**config.mk**
```make
export PLATFORM = ihp-sg13g2
export DESIGN_NAME = controlador_acumulador_flat
export DESIGN_NICKNAME = d
export VERILOG_FILES = /design/src/rtl/controlador_acumulador_pkg.sv /design/src/rtl/controlador_acumulador_if.sv /design/src/rtl/controlador_acumulador_contador_passos.sv /design/src/rtl/controlador_acumulador.sv /design/src/flat_wrapper.sv
export SDC_FILE = /design/constraint.sdc
export NUM_CORES = 1
export LEC_CHECK = 0
export ABC_AREA = 1
export BUFFER_PORTS_ARGS = -buffer_cell sg13g2_buf_4
export CORE_AREA = 18 18 81 84
export CTS_BUF_LIST = sg13g2_buf_4
export CTS_CLUSTER_DIAMETER = 30
export DETAILED_ROUTE_END_ITERATION = 16
export DIE_AREA = 0 0 99 102
export PLACE_DENSITY = 0.7
export SLEW_MARGIN = 15
export SYNTH_ARGS = -nofsm -noshare
export SYNTH_HDL_FRONTEND = slang
export SYNTH_SLANG_ARGS = --single-unit
```
**constraint.sdc**
```tcl
create_clock -name clk -period 3.1 [get_ports clk]
set_input_delay 0.155 -clock clk [delete_from_list [all_inputs] [get_ports clk]]
set_output_delay 0.155 -clock clk [all_outputs]
set_load 0.01 [all_outputs]
```
**src/rtl/controlador_acumulador_pkg.sv**
```systemverilog
// Shared types and datapath sizing for the accumulator controller and its datapath.
package pkg_controle;

    localparam int WIDTH_DP = 4;
    localparam int CNT_W_DP = 4;

    typedef enum logic [1:0] {
        IDLE  = 2'd0,
        INIT  = 2'd1,
        ACCUM = 2'd2,
        DONE  = 2'd3
    } estado_t;

endpackage : pkg_controle

```
**src/rtl/controlador_acumulador_if.sv**
```systemverilog
// Controller <-> adder/register datapath bus.
interface controlador_acumulador_if #(
    parameter int WIDTH = pkg_controle::WIDTH_DP
);
    logic [WIDTH-1:0] operando_a;
    logic             sel_mux;
    logic             enable;
    logic [WIDTH-1:0] resultado;

    // Controller side: drives operand A, term select and load enable.
    modport master (
        output operando_a,
        output sel_mux,
        output enable,
        input  resultado
    );

    // Datapath side: accumulates and returns its register value.
    modport slave (
        input  operando_a,
        input  sel_mux,
        input  enable,
        output resultado
    );
endinterface : controlador_acumulador_if

```
**src/rtl/controlador_acumulador_contador_passos.sv**
```systemverilog
// Loadable down-counter tracking remaining accumulate steps.
module contador_passos
    import pkg_controle::*;
#(
    parameter int CNT_W = CNT_W_DP
) (
    input  logic             clk,
    input  logic             rst,
    input  logic             i_load,
    input  logic [CNT_W-1:0] i_valor,
    input  logic             i_dec,
    output logic             o_zero
);

    logic [CNT_W-1:0] r_count;

    // Load has priority over decrement; the count saturates at zero.
    always_ff @(posedge clk or negedge rst) begin
        if (!rst) begin
            r_count <= '0;
        end else if (i_load) begin
            r_count <= i_valor;
        end else if (i_dec && (r_count != '0)) begin
            r_count <= r_count - CNT_W'(1);
        end
    end

    assign o_zero = (r_count == '0);

endmodule : contador_passos

```
**src/rtl/controlador_acumulador.sv**
```systemverilog
// Sequencer for the saida datapath: runs n accumulate steps and reports the sum.
module controlador_acumulador
    import pkg_controle::*;
#(
    parameter int WIDTH = WIDTH_DP,
    parameter int CNT_W = CNT_W_DP
) (
    input  logic                     clk,
    input  logic                     rst,
    input  logic                     start,
    input  logic [CNT_W-1:0]         n_passos,
    input  logic                     sel_origem,
    controlador_acumulador_if.master dp,
    output logic                     busy,
    output logic                     done,
    output logic [WIDTH-1:0]         acumulado
);

    estado_t          r_estado;
    logic             r_enable;
    logic             r_sel_mux;
    logic             r_busy;
    logic             r_done;
    logic             r_n_zero;
    logic [WIDTH-1:0] r_acumulado;

    logic             w_aceita;
    logic             w_load;
    logic [CNT_W-1:0] w_valor;
    logic             w_dec;
    logic             w_zero;

    assign w_aceita = (r_estado == IDLE) && start;
    assign w_load   = w_aceita && (n_passos != '0);
    assign w_valor  = n_passos - CNT_W'(1);
    assign w_dec    = ((r_estado == INIT) || (r_estado == ACCUM)) && !w_zero;

    // Counter holds the steps still to run after the current one (n-1 at INIT).
    contador_passos #(
        .CNT_W (CNT_W)
    ) u_contador (
        .clk     (clk),
        .rst     (rst),
        .i_load  (w_load),
        .i_valor (w_valor),
        .i_dec   (w_dec),
        .o_zero  (w_zero)
    );

    // Control FSM; enable/sel/busy are registered from the next state so they
    // line up with the state they belong to.
    always_ff @(posedge clk or negedge rst) begin
        if (!rst) begin
            r_estado    <= IDLE;
            r_enable    <= 1'b0;
            r_sel_mux   <= 1'b0;
            r_busy      <= 1'b0;
            r_done      <= 1'b0;
            r_n_zero    <= 1'b0;
            r_acumulado <= '0;
        end else begin
            r_done <= 1'b0;
            case (r_estado)
                IDLE: begin
                    if (w_aceita) begin
                        r_busy    <= 1'b1;
                        r_sel_mux <= sel_origem;
                        r_n_zero  <= (n_passos == '0);
                        if (n_passos != '0) begin
                            r_estado <= INIT;
                            r_enable <= 1'b1;
                        end else begin
                            r_estado <= DONE;
                        end
                    end
                end
                INIT, ACCUM: begin
                    if (w_zero) begin
                        r_estado <= DONE;
                        r_enable <= 1'b0;
                    end else begin
                        r_estado <= ACCUM;
                    end
                end
                DONE: begin
                    r_estado    <= IDLE;
                    r_busy      <= 1'b0;
                    r_sel_mux   <= 1'b0;
                    r_done      <= 1'b1;
                    r_acumulado <= r_n_zero ? '0 : dp.resultado;
                end
                default: begin
                    r_estado <= IDLE;
                    r_enable <= 1'b0;
                end
            endcase
        end
    end

    // Operand A must track the live register value during ACCUM, so it is a
    // pass-through of the feedback rather than a registered copy.
    assign dp.operando_a = (r_estado == ACCUM) ? dp.resultado : '0;
    assign dp.enable     = r_enable;
    assign dp.sel_mux    = r_sel_mux;
    assign busy          = r_busy;
    assign done          = r_done;
    assign acumulado     = r_acumulado;

endmodule : controlador_acumulador
```
**src/flat_wrapper.sv**
```systemverilog
// flat-port wrapper written by rule: the top's interface ports become plain ports
module controlador_acumulador_flat import pkg_controle::*;
#(
    parameter int WIDTH = WIDTH_DP,
    parameter int CNT_W = CNT_W_DP
)
  (clk, rst, start, n_passos, sel_origem, busy, done, acumulado, dp_operando_a, dp_sel_mux, dp_enable, dp_resultado);
  controlador_acumulador_if #(.WIDTH(WIDTH)) dp_i ();
  input  logic clk;
  input  logic rst;
  input  logic start;
  input  logic [CNT_W-1:0] n_passos;
  input  logic sel_origem;
  output logic busy;
  output logic done;
  output logic [WIDTH-1:0] acumulado;
  output wire logic [$bits(dp_i.operando_a)-1:0] dp_operando_a;
  output wire logic [$bits(dp_i.sel_mux)-1:0] dp_sel_mux;
  output wire logic [$bits(dp_i.enable)-1:0] dp_enable;
  input wire logic [$bits(dp_i.resultado)-1:0] dp_resultado;
  assign dp_operando_a = dp_i.operando_a;
  assign dp_sel_mux = dp_i.sel_mux;
  assign dp_enable = dp_i.enable;
  assign dp_i.resultado = dp_resultado;
  controlador_acumulador #(.WIDTH(WIDTH), .CNT_W(CNT_W)) u_core (.clk(clk), .rst(rst), .start(start), .n_passos(n_passos), .sel_origem(sel_origem), .dp(dp_i), .busy(busy), .done(done), .acumulado(acumulado));
endmodule
```
### Word level (Yosys, flattened, before mapping)

Cells that the tools add are included.

| storage, ports and cells | value |
|---|---|
| register bits | 15 |
| latch bits | 0 |
| bits in writable memories | 0 |
| memory bits (read-only) | 0 |
| bits of input ports | 12 |
| output and inout port bits | 12 |
| logic and storage cells | 51 |
| memories | 0 |

| operators by class | value |
|---|---|
| $add $sub $neg | 2 |
| multipliers | 0 |
| divide/modulo/power cells | 0 |
| $lt $le $gt $ge | 0 |
| equal/unequal tests | 6 |
| shift operators | 0 |
| mux-type cells | 17 |
| bitwise operators | 0 |
| reduce and logical (&&, ||, !) cells | 18 |

Operators by type and width:

| operator | count |
|---|---|
| 4-bit 2-to-1 mux | 4 |
| 4-bit zero test | 2 |
| 4-bit nonzero test | 2 |
| 4-bit by 1-bit subtractor with 4-bit output, second input constant | 2 |
| 1-bit 2-to-1 mux | 7 |
| 1-bit one-hot mux with 2 select lines | 3 |
| 2-bit one-hot mux with 3 select lines | 1 |
| 2-bit nonzero test | 3 |
| 2-bit equality test, second input constant | 2 |
| 1-bit logical AND | 4 |
| 2-bit 2-to-1 mux | 2 |
| 2-bit by 1-bit inequality test with 1-bit output, second input constant | 2 |
| 2-bit AND reduction | 2 |
| 4-bit AND reduction | 1 |
| 2-bit by 1-bit equality test with 1-bit output, second input constant | 1 |
| 2-bit zero test | 1 |
| 2-bit inequality test, second input constant | 1 |
| 2-bit OR reduction | 1 |
| 1-bit zero test | 1 |
| 1-bit logical OR | 1 |

### Logic depth before layout (Yosys ltp)

Gate-level depths: netlist of the first run.

| logic depth | value |
|---|---|
| depth after elaboration | 6 |
| depth in mapped cells | 10 |
| gate-level depth less buffers | 10 |

### By module

Synthesis of the first run repeated with hierarchy kept, for this count alone.

| unflattened totals | value |
|---|---|
| cell total of the unflattened synthesis | 98 |
| area, all modules | 1447.9 um^2 |

Modules (own cells, without submodules):

| module | times used | cells an instance | area each (um^2) | sequential area each (um^2) |
|---|---|---|---|---|
| controlador_acumulador | 1 | 60 | 983.4 | 538.9 |
| contador_passos | 1 | 38 | 464.5 | 196.0 |

### Worst setup path before layout of the first run

No wires, ideal clock.

| timing | value |
|---|---|
| kind | register to register |
| start point | register u_core.r_estado[0] |
| end point | register u_core.u_contador.r_count[3] |
| library setup time | 0.117 ns |
| data arrival time | 0.848 ns |
| data required time | 2.983 ns |
| slack | 2.135 ns |
| cell stages (with the launch flop) | 10 |
| buffers on the path | 0 |
| period minus slack after synthesis | 0.965 ns |
| cell sequence | dfrbpq_1 -> nor3_2 -> nand2_2 -> nand2_1 -> nand2b_2 -> nor2_2 -> nand2_1 -> nand2_1 -> nand3_1 -> nand2_1 |

| between the ends | value |
|---|---|
| cells in the longest elaborated chain, start to end | 5 |
| elaborated cells on any way between the ends | 10 |
| those cells by class | eq/ne (2); mux (1); reduce/logical (7) |

Ends and longest elaborated chain:

| element | RTL line | RTL |
|---|---|---|
| start: declaration | controlador_acumulador.sv:19 | `estado_t r_estado;` |
| start signal: assignment | controlador_acumulador.sv:54 | `r_estado <= IDLE;` |
| start signal: assignment | controlador_acumulador.sv:70 | `r_estado <= INIT;` |
| start signal: assignment | controlador_acumulador.sv:73 | `r_estado <= DONE;` |
| 2-bit by 1-bit equality test with 1-bit output / 2-bit equality test (equally long branches) | controlador_acumulador.sv:36 | `assign w_dec = ((r_estado == INIT) \|\| (r_estado == ACCUM)) && !w_zero;` |
| 1-bit logical OR | controlador_acumulador.sv:36 |  |
| 1-bit logical AND | controlador_acumulador.sv:36 |  |
| 1-bit logical AND | controlador_acumulador_contador_passos.sv:23 | `end else if (i_dec && (r_count != '0)) begin` |
| 2-bit nonzero test (no line) | n/a |  |
| end signal: assignment | controlador_acumulador_contador_passos.sv:22 | `r_count <= i_valor;` |
| end signal: assignment | controlador_acumulador_contador_passos.sv:24 | `r_count <= r_count - CNT_W'(1);` |
| end: declaration | controlador_acumulador_contador_passos.sv:15 | `logic [CNT_W-1:0] r_count;` |

Several ways; a longest one is shown, not always the timed one.
A chain may end at the register's enable or synchronous reset.

### Final worst setup path of the first run

Same ends and word-level chain as after synthesis.

==> results of run 1 <==
## layer usage
layer	share of wire (%)	vias up	global-route usage (%)
Metal3	44	18	6.43
Metal1	-	362	-
Metal4	4.1	0	0
Metal5	0	-	0
Metal2	52	269	11.5
## power groups by stage
| stage | Sequential [mW] | Combinational (mW) | Clock (mW) |
|---|---|---|---|
| 2_1_floorplan | 0.437 | 0.172 | 0 |
| 3_3_place_gp | 0.437 | 0.298 | 0 |
| 3_5_place_dp | 0.440 | 0.301 | 0 |
| 4_1_cts | 0.439 | 0.304 | 0.108 |
| 5_1_grt | 0.446 | 0.342 | 0.117 |
| 6_report | 0.437 | 0.300 | 0.104 |
## per-stage QoR
stage / instances / util [%] / hold WS [ns] / instance area (sq um)
finish: 120 / 44.6 / 0.145 / 1790
floorplan: 90 / - / 0.252 / 1370
global placement: 114 / 42.6 / 0.281 / 1710
detailed placement: 114 / 42.6 / 0.296 / 1710
global route: 120 / 44.6 / 0.142 / 1790
CTS: 120 / 44.6 / 0.139 / 1790
## area by class of cell
cell class	count	area [sq um]	area share, %
multi-input combinational	57	532	29.7
clock buffer	5	72.6	4.06
sequential	15	735	41.1
inverter	18	102	5.69
clock inverter	1	5.44	0.305
timing repair buffer	24	341	19.1
## cell usage in the layout, fill, tap and decap left out, drive strengths merged, types with 3 or more instances in the layout
master  Yosys  routed
a21o        4       4
a21oi       3       3
buf         0      29
dfrbpq     15      15
inv        18      19
nand2      16      16
nand2b      3       3
nand3       4       4
nor2        6       6
nor3        6       6
o21ai       7       7
## kinds of logic after synthesis
| kind of cell | share of synthesized area (%) |
|---|---|
| compound gates | 11.1 |
| xor+xnor | 1.06 |
| buf+inv | 7.43 |
| flops | 53.7 |
| simple gates | 26.7 |
## flip-flops by register name (all words and copies together) (netlist names)
register                   cells
u_core.busy                    1
u_core.acumulado               4
u_core.done                    1
u_core.dp.sel_mux              1
u_core.r_estado                2
u_core.dp.enable               1
u_core.u_contador.r_count      4
u_core.r_n_zero                1
## how the worst max path moves through the flow
stage,start,endpoint,slack (ns),cells after the start
6_report,u_core.r_estado[0]$_DFFE_PN0P_,u_core.u_contador.r_count[3]$_DFFE_PN0P_,1.89,9
5_1_grt,u_core.r_estado[0]$_DFFE_PN0P_,u_core.u_contador.r_count[3]$_DFFE_PN0P_,1.75,9
4_1_cts,u_core.r_estado[0]$_DFFE_PN0P_,u_core.u_contador.r_count[3]$_DFFE_PN0P_,1.91,9
3_5_place_dp,start,u_core.u_contador.r_count[2]$_DFFE_PN0P_,1.93,9
3_3_place_gp,start,u_core.u_contador.r_count[2]$_DFFE_PN0P_,1.94,9
2_1_floorplan,u_core.r_estado[0]$_DFFE_PN0P_,u_core.u_contador.r_count[3]$_DFFE_PN0P_,2.13,9
## critical path, delay by kind of cell, from the launching register on
family	cells	cell delay (ns)
flops	1	0.22
simple gates	9	0.87
==> impl_metrics.ini, run 1 <==
[run_status]
status = completed

[routing]
via_count = 649
first_pass_iters = 4
wl_metal2_um = 1410
drt-total-wl_um = 2740
drc_errors = 0
wl_metal4_um = 111
viasPerCell = 5.41
drtAntennaViolNets = 0
drt_iter0_drc = 71
wl_metal3_um = 1210
wire_per_inst_um = 22.8

[min_path]
hold-path-cell-count = 3
hold_path.class = in -> reg
holdPathEnd = u_core.dp.sel_mux$_DFFE_PN0P_
holdCritStartpoint = sel_origem

[worst_setup_path]
slowest_delay_ns = 0.23
critPathLaunchType = flip-flop
r2r_end = u_core.u_contador.r_count[3]$_DFFE_PN0P_
worstSetupPathType = reg -> reg
r2r_cells = 9
cp-end-kind = flip-flop
reg2reg_slack_ns = 1.89
cpMostUsedCell = nand2_1
crit_chain = nor3_2 > nand2_2 > nand2_1 > nand2b_2 > nor2_2 > nand2_1 > nand2_1 > nand3_1 > nand2_1
rr_startpoint = u_core.r_estado[0]$_DFFE_PN0P_
slowest_stage = nor3_2
cp_data_required_time_ns = 3.16
critPathArrivalTime_ns = 1.27
worstPathMaxFanout = 8

[pwr]
p_leak_nw = 148
internal_power_uw = 601
ir_drop_uv = 1850
power_density_mw_per_mm2 = 471
p_clk_share_pct = 12.4
switching_share_pct = 28.5
finalPower_uw = 841
switchingPower_uw = 240
seqPwrFrac_pct = 51.9
combPwrFrac_pct = 35.7

[floorplan]
tap_cells = 0
dieArea_sq_mm = 0.0101
fp-row-count = 17
pin_count = 24
die_x_um = 99
initial_core_util_pct = 34.1
die_y_um = 102
coreArea_sq_mm = 0.00401

[global_route]
grt_use_total_pct = 4.36
grt_overflow_total = 0
grt_pass1_vias = 675
antenna_found_initial = 0
grt_pass1_wl_um = 4510
grt_max_degree = 9

[placement]
dpl.hpwl_um = 2200
preCtsSetupSlack_ns = 1.93
place.gp.congestion = 0.470
numPortBuffers = 23

[timing]
slew_headroom_pct = 91.0
drv_fanout = 0
finalHoldViolCount = 0
worst_slack_ns = 1.89
finalCriticalPeriod_ns = 1.21
rsz0062_at_grt = no
tns_ns = 0
report.final.slew_viol_count = 0
tightestPinTransition_ns = 0.225
setup-violations-final = 0
skew_ns = 0.00437
fin_crit_sh_pct = 39.0
timing.fmax_ghz = 0.828

[yosys]
netlist.area_leader.share_pct = 53.7
yosys.cell_types.count = 21
synth_top_cell_by_area = dfrbpq_1
synth_fp_nets = 102
synth_most_common_cell = inv_1
synth_common_cells = inv_1, dfrbpq_1, nand2_1, o21ai_1
yosysWarnings = 1
yosysSeqAreaShare_pct = 53.7
ys_ff_latch = 15
syn_area_sq_mm = 0.00137
synth.area.top_cells = dfrbpq_1, nand2_1, inv_1
synth_cells = 90
synth_area_per_cell_sq_um = 15.2
yosys_most_used_dff = dfrbpq_1

[finish]
drive_gt1_share_pct = 29.2
fin_nets = 133
n_antenna_cell = 0
nFillCells = 254
syn_to_final_growth_pct = 30.6

[clock_network]
clockBufferDepth = 2
cts_buffers = 5
htree_num_levels = 2
numClockSinks = 15
post_cts_resized = 0
post-cts-setup-buffer-count = 0
clk_latency_ns = 0.18
cts_root_buffer = buf_4
clk_pin_slew_ns = 0.04
cts_tree = built
ctsHoldBuffers = 0

[flow_run]
drv_cap = 0
(Power assumes the default switching activity.)
==> inputs of run 2 (changes only) <==
--- a/config.mk
+++ b/config.mk
@@ -5,14 +5,14 @@
 export SDC_FILE = /design/constraint.sdc
 export NUM_CORES = 1
 export LEC_CHECK = 0
-export ABC_AREA = 1
+export ABC_AREA = 0
 export BUFFER_PORTS_ARGS = -buffer_cell sg13g2_buf_4
 export CORE_AREA = 18 18 81 84
 export CTS_BUF_LIST = sg13g2_buf_4
 export CTS_CLUSTER_DIAMETER = 30
 export DETAILED_ROUTE_END_ITERATION = 16
 export DIE_AREA = 0 0 99 102
-export PLACE_DENSITY = 0.7
+export PLACE_DENSITY = 0.74
 export SLEW_MARGIN = 15
 export SYNTH_ARGS = -nofsm -noshare
 export SYNTH_HDL_FRONTEND = slang
==> constraint.sdc (replaced) <==
create_clock -name clk -period 1.1 [get_ports clk]
set_input_delay 0.055 -clock clk [delete_from_list [all_inputs] [get_ports clk]]
set_output_delay 0.055 -clock clk [all_outputs]
set_load 0.01 [all_outputs]
==> run 2 against run 1 <==
Effect of this change:
- register-to-register slack worse by 1.8 ns
- die area unchanged
- worst hold slack worse by 0.092 ns
- area after synthesis up 4.1%
- highest routed layer unchanged
==> impl_metrics.ini, run 2 <==
[clock_network]
clk_latency_ns = 0.18
clk_pin_slew_ns = 0.04
htree_num_levels = 2
cts_tree = built
clockBufferDepth = 2
cts_root_buffer = buf_4
cts_buffers = 5
numClockSinks = 15

[timing]
slew_headroom_pct = 86.5
setup-violations-final = 0
skew_ns = 0.00198
rsz0062_at_grt = no
tightestPinTransition_ns = 0.338
report.final.slew_viol_count = 0
finalCriticalPeriod_ns = 0.978
tns_ns = 0
timing.fmax_ghz = 1.02
drv_fanout = 0
fin_crit_sh_pct = 88.9
finalHoldViolCount = 0

[finish]
fin_nets = 131
n_antenna_cell = 0
final-instance-count-excl-fill = 118
drive_gt1_share_pct = 27.1
layout_commonest_cell = buf_4
final_cell_area_sq_mm = 0.00185
final_cell_mix = buf_4, dfrbpq_1, o21ai_1, nand2_1, nand2b_1
syn_to_final_growth_pct = 30.1

[yosys]
yosys.cell_types.count = 23
synth_most_common_cell = dfrbpq_1
syn_area_sq_mm = 0.00142
yosysSeqAreaShare_pct = 51.6
synth_cells = 85
synth_area_per_cell_sq_um = 16.8
synth_fp_nets = 97
yosys_most_used_dff = dfrbpq_1
yosysWarnings = 1
synth_top_cell_by_area = dfrbpq_1
netlist.area_leader.share_pct = 51.6
ys_ff_latch = 15
synth.area.top_cells = dfrbpq_1, o21ai_1, nand2b_1
synth_common_cells = dfrbpq_1, o21ai_1, nand2_1, nand2b_1, and2_1

[placement]
dpl-instance-area_sq_mm = 0.00176
dp.cells = 110
dpl.hpwl_um = 2210
place.gp.congestion = 0.497
numPortBuffers = 23

[routing]
wl_metal2_um = 1470
drtAntennaViolNets = 0
wire_per_inst_um = 23.6
drt-total-wl_um = 2790
viasPerCell = 5.66
via_count = 668
first_pass_iters = 4
drt_iter0_drc = 26
wl_metal3_um = 1260
wl_metal4_um = 55
drc_errors = 0

[floorplan]
tap_cells = 0
pin_count = 24
die_x_um = 99
die_y_um = 102
coreArea_sq_mm = 0.00401
dieArea_sq_mm = 0.0101
initial_core_util_pct = 35.5
fp-row-count = 17

[global_route]
grt_pass1_vias = 691
grt_use_total_pct = 4.27
grt_pass1_wl_um = 4590
grt_max_degree = 9
grt_overflow_total = 0
antenna_found_initial = 0

[worst_setup_path]
slowest_delay_ns = 0.24
r2r_end = u_core.u_contador.r_count[2]$_DFFE_PN0P_
slowest_stage = dfrbpq_1
critPathTopFamily = simple AND/OR/NAND/NOR gates
rr_startpoint = u_core.r_estado[1]$_DFFE_PN0P_
worstPathMaxFanout = 6
critPathArrivalTime_ns = 0.92
critPathLaunchType = flip-flop
crit_chain = buf_1 > nor2b_2 > and2_1 > buf_4
worst-path-buf-inv = 2
worstSetupPathType = reg -> out
r2r_cells = 4
reg2reg_slack_ns = 0.13
cp-end-kind = output port
cp_data_required_time_ns = 1.04

[min_path]
hold-path-cell-count = 3
holdPathEnd = u_core.acumulado[2]$_DFFE_PN0P_
hold_path.class = in -> reg
holdCritStartpoint = dp_resultado[2]

[pwr]
ir_drop_uv = 8120
p_leak_nw = 147
power_density_mw_per_mm2 = 1250

[flow_run]
drv_cap = 0

[run_status]
status = completed
==> run 2: changes by cell type in the layout (fill, tap and decap cells not counted), sizes merged, moves of 4 or more <==
cell,delta
and2,+5
buf,+5
inv,-17
nand2,-6
nand2b,+6
o21ai,+4
==> run 2: per-stage QoR <==
stage / power [mW] / setup WS, ns / utilization (%) / hold slack (ns)
2_1_floorplan: 1.67 / 0.222 / - / 0.152
3_3_place_gp: 1.95 / 0.199 / 43.8 / 0.238
3_5_place_dp: 1.99 / 0.0978 / 43.8 / 0.239
4_1_cts: 2.29 / 0.0484 / 45.7 / 0.0485
5_1_grt: 2.47 / 0.0145 / 46.2 / 0.0451
6_report: 2.31 / 0.122 / 46.2 / 0.0532
==> run 2: report_power, final <==
part	switching, mW	internal [mW]
clock	0.129	0.169
sequential	0.134	1.07
combinational	0.362	0.441
total	0.626	1.68
==> run 2: area by class of cell <==
class,instances,area [sq um]
clock buffers,5,72.6
inverters,1,5.44
clock inverters,1,5.44
flip-flops and latches,15,735
repair buffers,29,377
fillers,236,2160
multi-input cells,67,657
==> run 2: layer usage <==
metal	part of all wire, %	vias up	track usage, %
Metal1	-	372	-
Metal2	53	285	10.2
Metal3	45	11	7.13
Metal4	2.0	0	0
Metal5	0	-	0
==> run 2: worst max-delay path by stage <==
stage                     cells after the start                                        to                            from  slack, ns
after global placement                        4  u_core.u_contador.r_count[2]$_DFFE_PN0P_  u_core.r_estado[1]$_DFFE_PN0P_       0.20
after global routing                          4  u_core.u_contador.r_count[2]$_DFFE_PN0P_  u_core.r_estado[0]$_DFFE_PN0P_       0.01
final                                         4                          dp_operando_a[1]  u_core.r_estado[1]$_DFFE_PN0P_       0.12
after floorplan                               5  u_core.u_contador.r_count[2]$_DFFE_PN0P_  u_core.r_estado[1]$_DFFE_PN0P_       0.22
after CTS                                     4                          dp_operando_a[1]  u_core.r_estado[1]$_DFFE_PN0P_       0.05
after detailed placement                      4  u_core.u_contador.r_count[2]$_DFFE_PN0P_  u_core.r_estado[0]$_DFFE_PN0P_        0.1
==> run 2: repair_timing <==
item | 4_1_cts | 5_1_grt
hold endpoints to repair | 0 | 0
setup buffers | 0 | 2
hold buffers | 0 | 0
endpoints found under the setup margin | 0 | 5
resized for setup | 0 | 1
==> run 2: kinds of logic after synthesis <==
logic type / count (synthesis) / synth area share, %
and+or+nand+nor: 48 / 32.4
AOI/OAI and AO/OA: 17 / 11.2
DFF: 15 / 51.6
buffers and inverters: 3 / 2.55
xor gates and xnor gates: 1 / 1.02
muxes: 1 / 1.27
==> run 2: worst min-delay path, cell delays in order <==
cell and delay [ns]:
buf_4 0.06, nand2b_1 0.04, o21ai_1 0.05
==> inputs of run 3 (changes only) <==
--- a/config.mk
+++ b/config.mk
@@ -12,6 +12,7 @@
 export CTS_CLUSTER_DIAMETER = 30
 export DETAILED_ROUTE_END_ITERATION = 16
 export DIE_AREA = 0 0 99 102
+export MAX_ROUTING_LAYER = Metal4
 export PLACE_DENSITY = 0.74
 export SLEW_MARGIN = 15
 export SYNTH_ARGS = -nofsm -noshare
==> run 3 against run 2 <==
Effect of this change:
- first-iteration DRC count grew 7.7%
- combinational power is essentially flat
- critical path depth is the same
- sequential share of layout area is the same
- highest routed layer unchanged
- critical endpoint is now u_core.u_contador.r_count[2]$_DFFE_PN0P_
- register-to-register slack lost 0.03 ns
- critical path type is now reg -> reg
- via count grew 0.90%
- power grew 0.30%
- largest power group unchanged
- flip-flop and latch count is the same
==> impl_metrics.ini, run 3 (synthesis gave the netlist of run 2 again) <==
[floorplan]
tap_cells = 0
pin_count = 24
die_x_um = 99
dieArea_sq_mm = 0.0101
coreArea_sq_mm = 0.00401
fp-row-count = 17
die_y_um = 102
initial_core_util_pct = 35.5

[worst_setup_path]
cp-end-kind = flip-flop
critPathLaunchType = flip-flop
cp_data_required_time_ns = 1.14
worstSetupPathType = reg -> reg
critPathArrivalTime_ns = 1.04
r2r_end = u_core.u_contador.r_count[2]$_DFFE_PN0P_
r2r_cells = 4
rr_startpoint = u_core.r_estado[1]$_DFFE_PN0P_
worstPathMaxFanout = 6
reg2reg_slack_ns = 0.10

[global_route]
grt_pass1_wl_um = 4640
grt_overflow_total = 0
grt_pass1_vias = 692
grt_use_total_pct = 5.99
grt_max_degree = 9
antenna_found_initial = 0

[pwr]
combPwrFrac_pct = 34.8
p_clk_share_pct = 13.0
p_leak_nw = 147
finalPower_mw = 2.31
seqPwrFrac_pct = 52.2
internal_power_mw = 1.68
power_density_mw_per_mm2 = 1250
switchingPower_uw = 633
ir_drop_uv = 8130
switching_share_pct = 27.4

[timing]
hold_slack_ns = 0.0519
tns_ns = 0
slew_headroom_pct = 86.4
finalCriticalPeriod_ns = 0.998
skew_ns = 0.00312
fin_crit_sh_pct = 90.8
tightestPinTransition_ns = 0.341
rsz0062_at_grt = no
report.final.slew_viol_count = 0
finalHoldViolCount = 0
setup-violations-final = 0
timing.fmax_ghz = 1.00
drv_fanout = 0

[min_path]
holdPathEnd = u_core.acumulado[2]$_DFFE_PN0P_
holdCritStartpoint = dp_resultado[2]
hold-path-cell-count = 3
hold_path.class = in -> reg

[routing]
viasPerCell = 5.71
drt_iter0_drc = 28
first_pass_iters = 4
drtAntennaViolNets = 0
drc_errors = 0
wire_per_inst_um = 23.9
via_count = 674
drt-total-wl_um = 2820

[clock_network]
numClockSinks = 15
cts_root_buffer = buf_4
cts_tree = built
clockBufferDepth = 2
clk_latency_ns = 0.18
cts_buffers = 5
htree_num_levels = 2
clk_pin_slew_ns = 0.04

[placement]
numPortBuffers = 23
dpl.hpwl_um = 2210
place.gp.congestion = 0.616
dp.cells = 110

[finish]
final_cell_mix = buf_4, dfrbpq_1, o21ai_1, nand2_1, nand2b_1
layout_commonest_cell = buf_4
fin_nets = 131
syn_to_final_growth_pct = 30.1
final-instance-count-excl-fill = 118
drive_gt1_share_pct = 27.1
n_antenna_cell = 0

[run_status]
status = completed

[flow_run]
drv_cap = 0
## run 3: timing repair
| item | 4_1_cts | 5_1_grt |
|---|---|---|
| gates resized for setup | 0 | 1 |
| hold endpoints to repair | 0 | 0 |
| setup endpoints to repair | 0 | 5 |
| setup buffers | 0 | 2 |
| hold buffers | 0 | 0 |
## run 3: layer usage
metal	vias to the layer above	track usage, %	routed length (um)
Metal5	-	-	0
Metal2	286	10.8	1510
Metal3	16	6.95	1250
Metal1	372	-	-
Metal4	0	0	53
## run 3: through the flow
stage / area [sq um] / util (%) / setup WS [ns]
2_1_floorplan: 1420 / - / 0.222
3_3_place_gp: 1760 / 43.8 / 0.199
3_5_place_dp: 1760 / 43.8 / 0.0978
4_1_cts: 1830 / 45.7 / 0.0484
5_1_grt: 1850 / 46.2 / 0.0136
6_report: 1850 / 46.2 / 0.102
## run 3: how the worst max path moves through the flow
stage	start	to	cells after the start
2_1_floorplan	u_core.r_estado[1]$_DFFE_PN0P_	u_core.u_contador.r_count[2]$_DFFE_PN0P_	5
3_3_place_gp	u_core.r_estado[1]$_DFFE_PN0P_	u_core.u_contador.r_count[2]$_DFFE_PN0P_	4
3_5_place_dp	u_core.r_estado[0]$_DFFE_PN0P_	u_core.u_contador.r_count[2]$_DFFE_PN0P_	4
4_1_cts	u_core.r_estado[1]$_DFFE_PN0P_	dp_operando_a[1]	4
5_1_grt	u_core.r_estado[0]$_DFFE_PN0P_	u_core.u_contador.r_count[2]$_DFFE_PN0P_	4
6_report	u_core.r_estado[1]$_DFFE_PN0P_	u_core.u_contador.r_count[2]$_DFFE_PN0P_	4
## run 3: layout make-up
type,count,area (sq um)
clock inverter,1,5.44
inverter,1,5.44
timing repair buffer,29,377
clock buffer,5,72.6
multi-input combinational,67,657
sequential,15,735
fill,236,2160
## run 3: power groups by stage
stage	sequential, mW	combinational, mW	clock (mW)
2_1_floorplan	1.19	0.479	0
3_3_place_gp	1.19	0.756	0
3_5_place_dp	1.21	0.780	0
4_1_cts	1.21	0.782	0.307
5_1_grt	1.24	0.898	0.337
6_report	1.21	0.805	0.302
## run 3: worst max-delay path, stage by stage, from the launching register on
cell      delay, ns
dfrbpq_1       0.25
xnor2_1        0.18
nor4_2         0.21
nor3_1         0.09
nor4_2         0.14
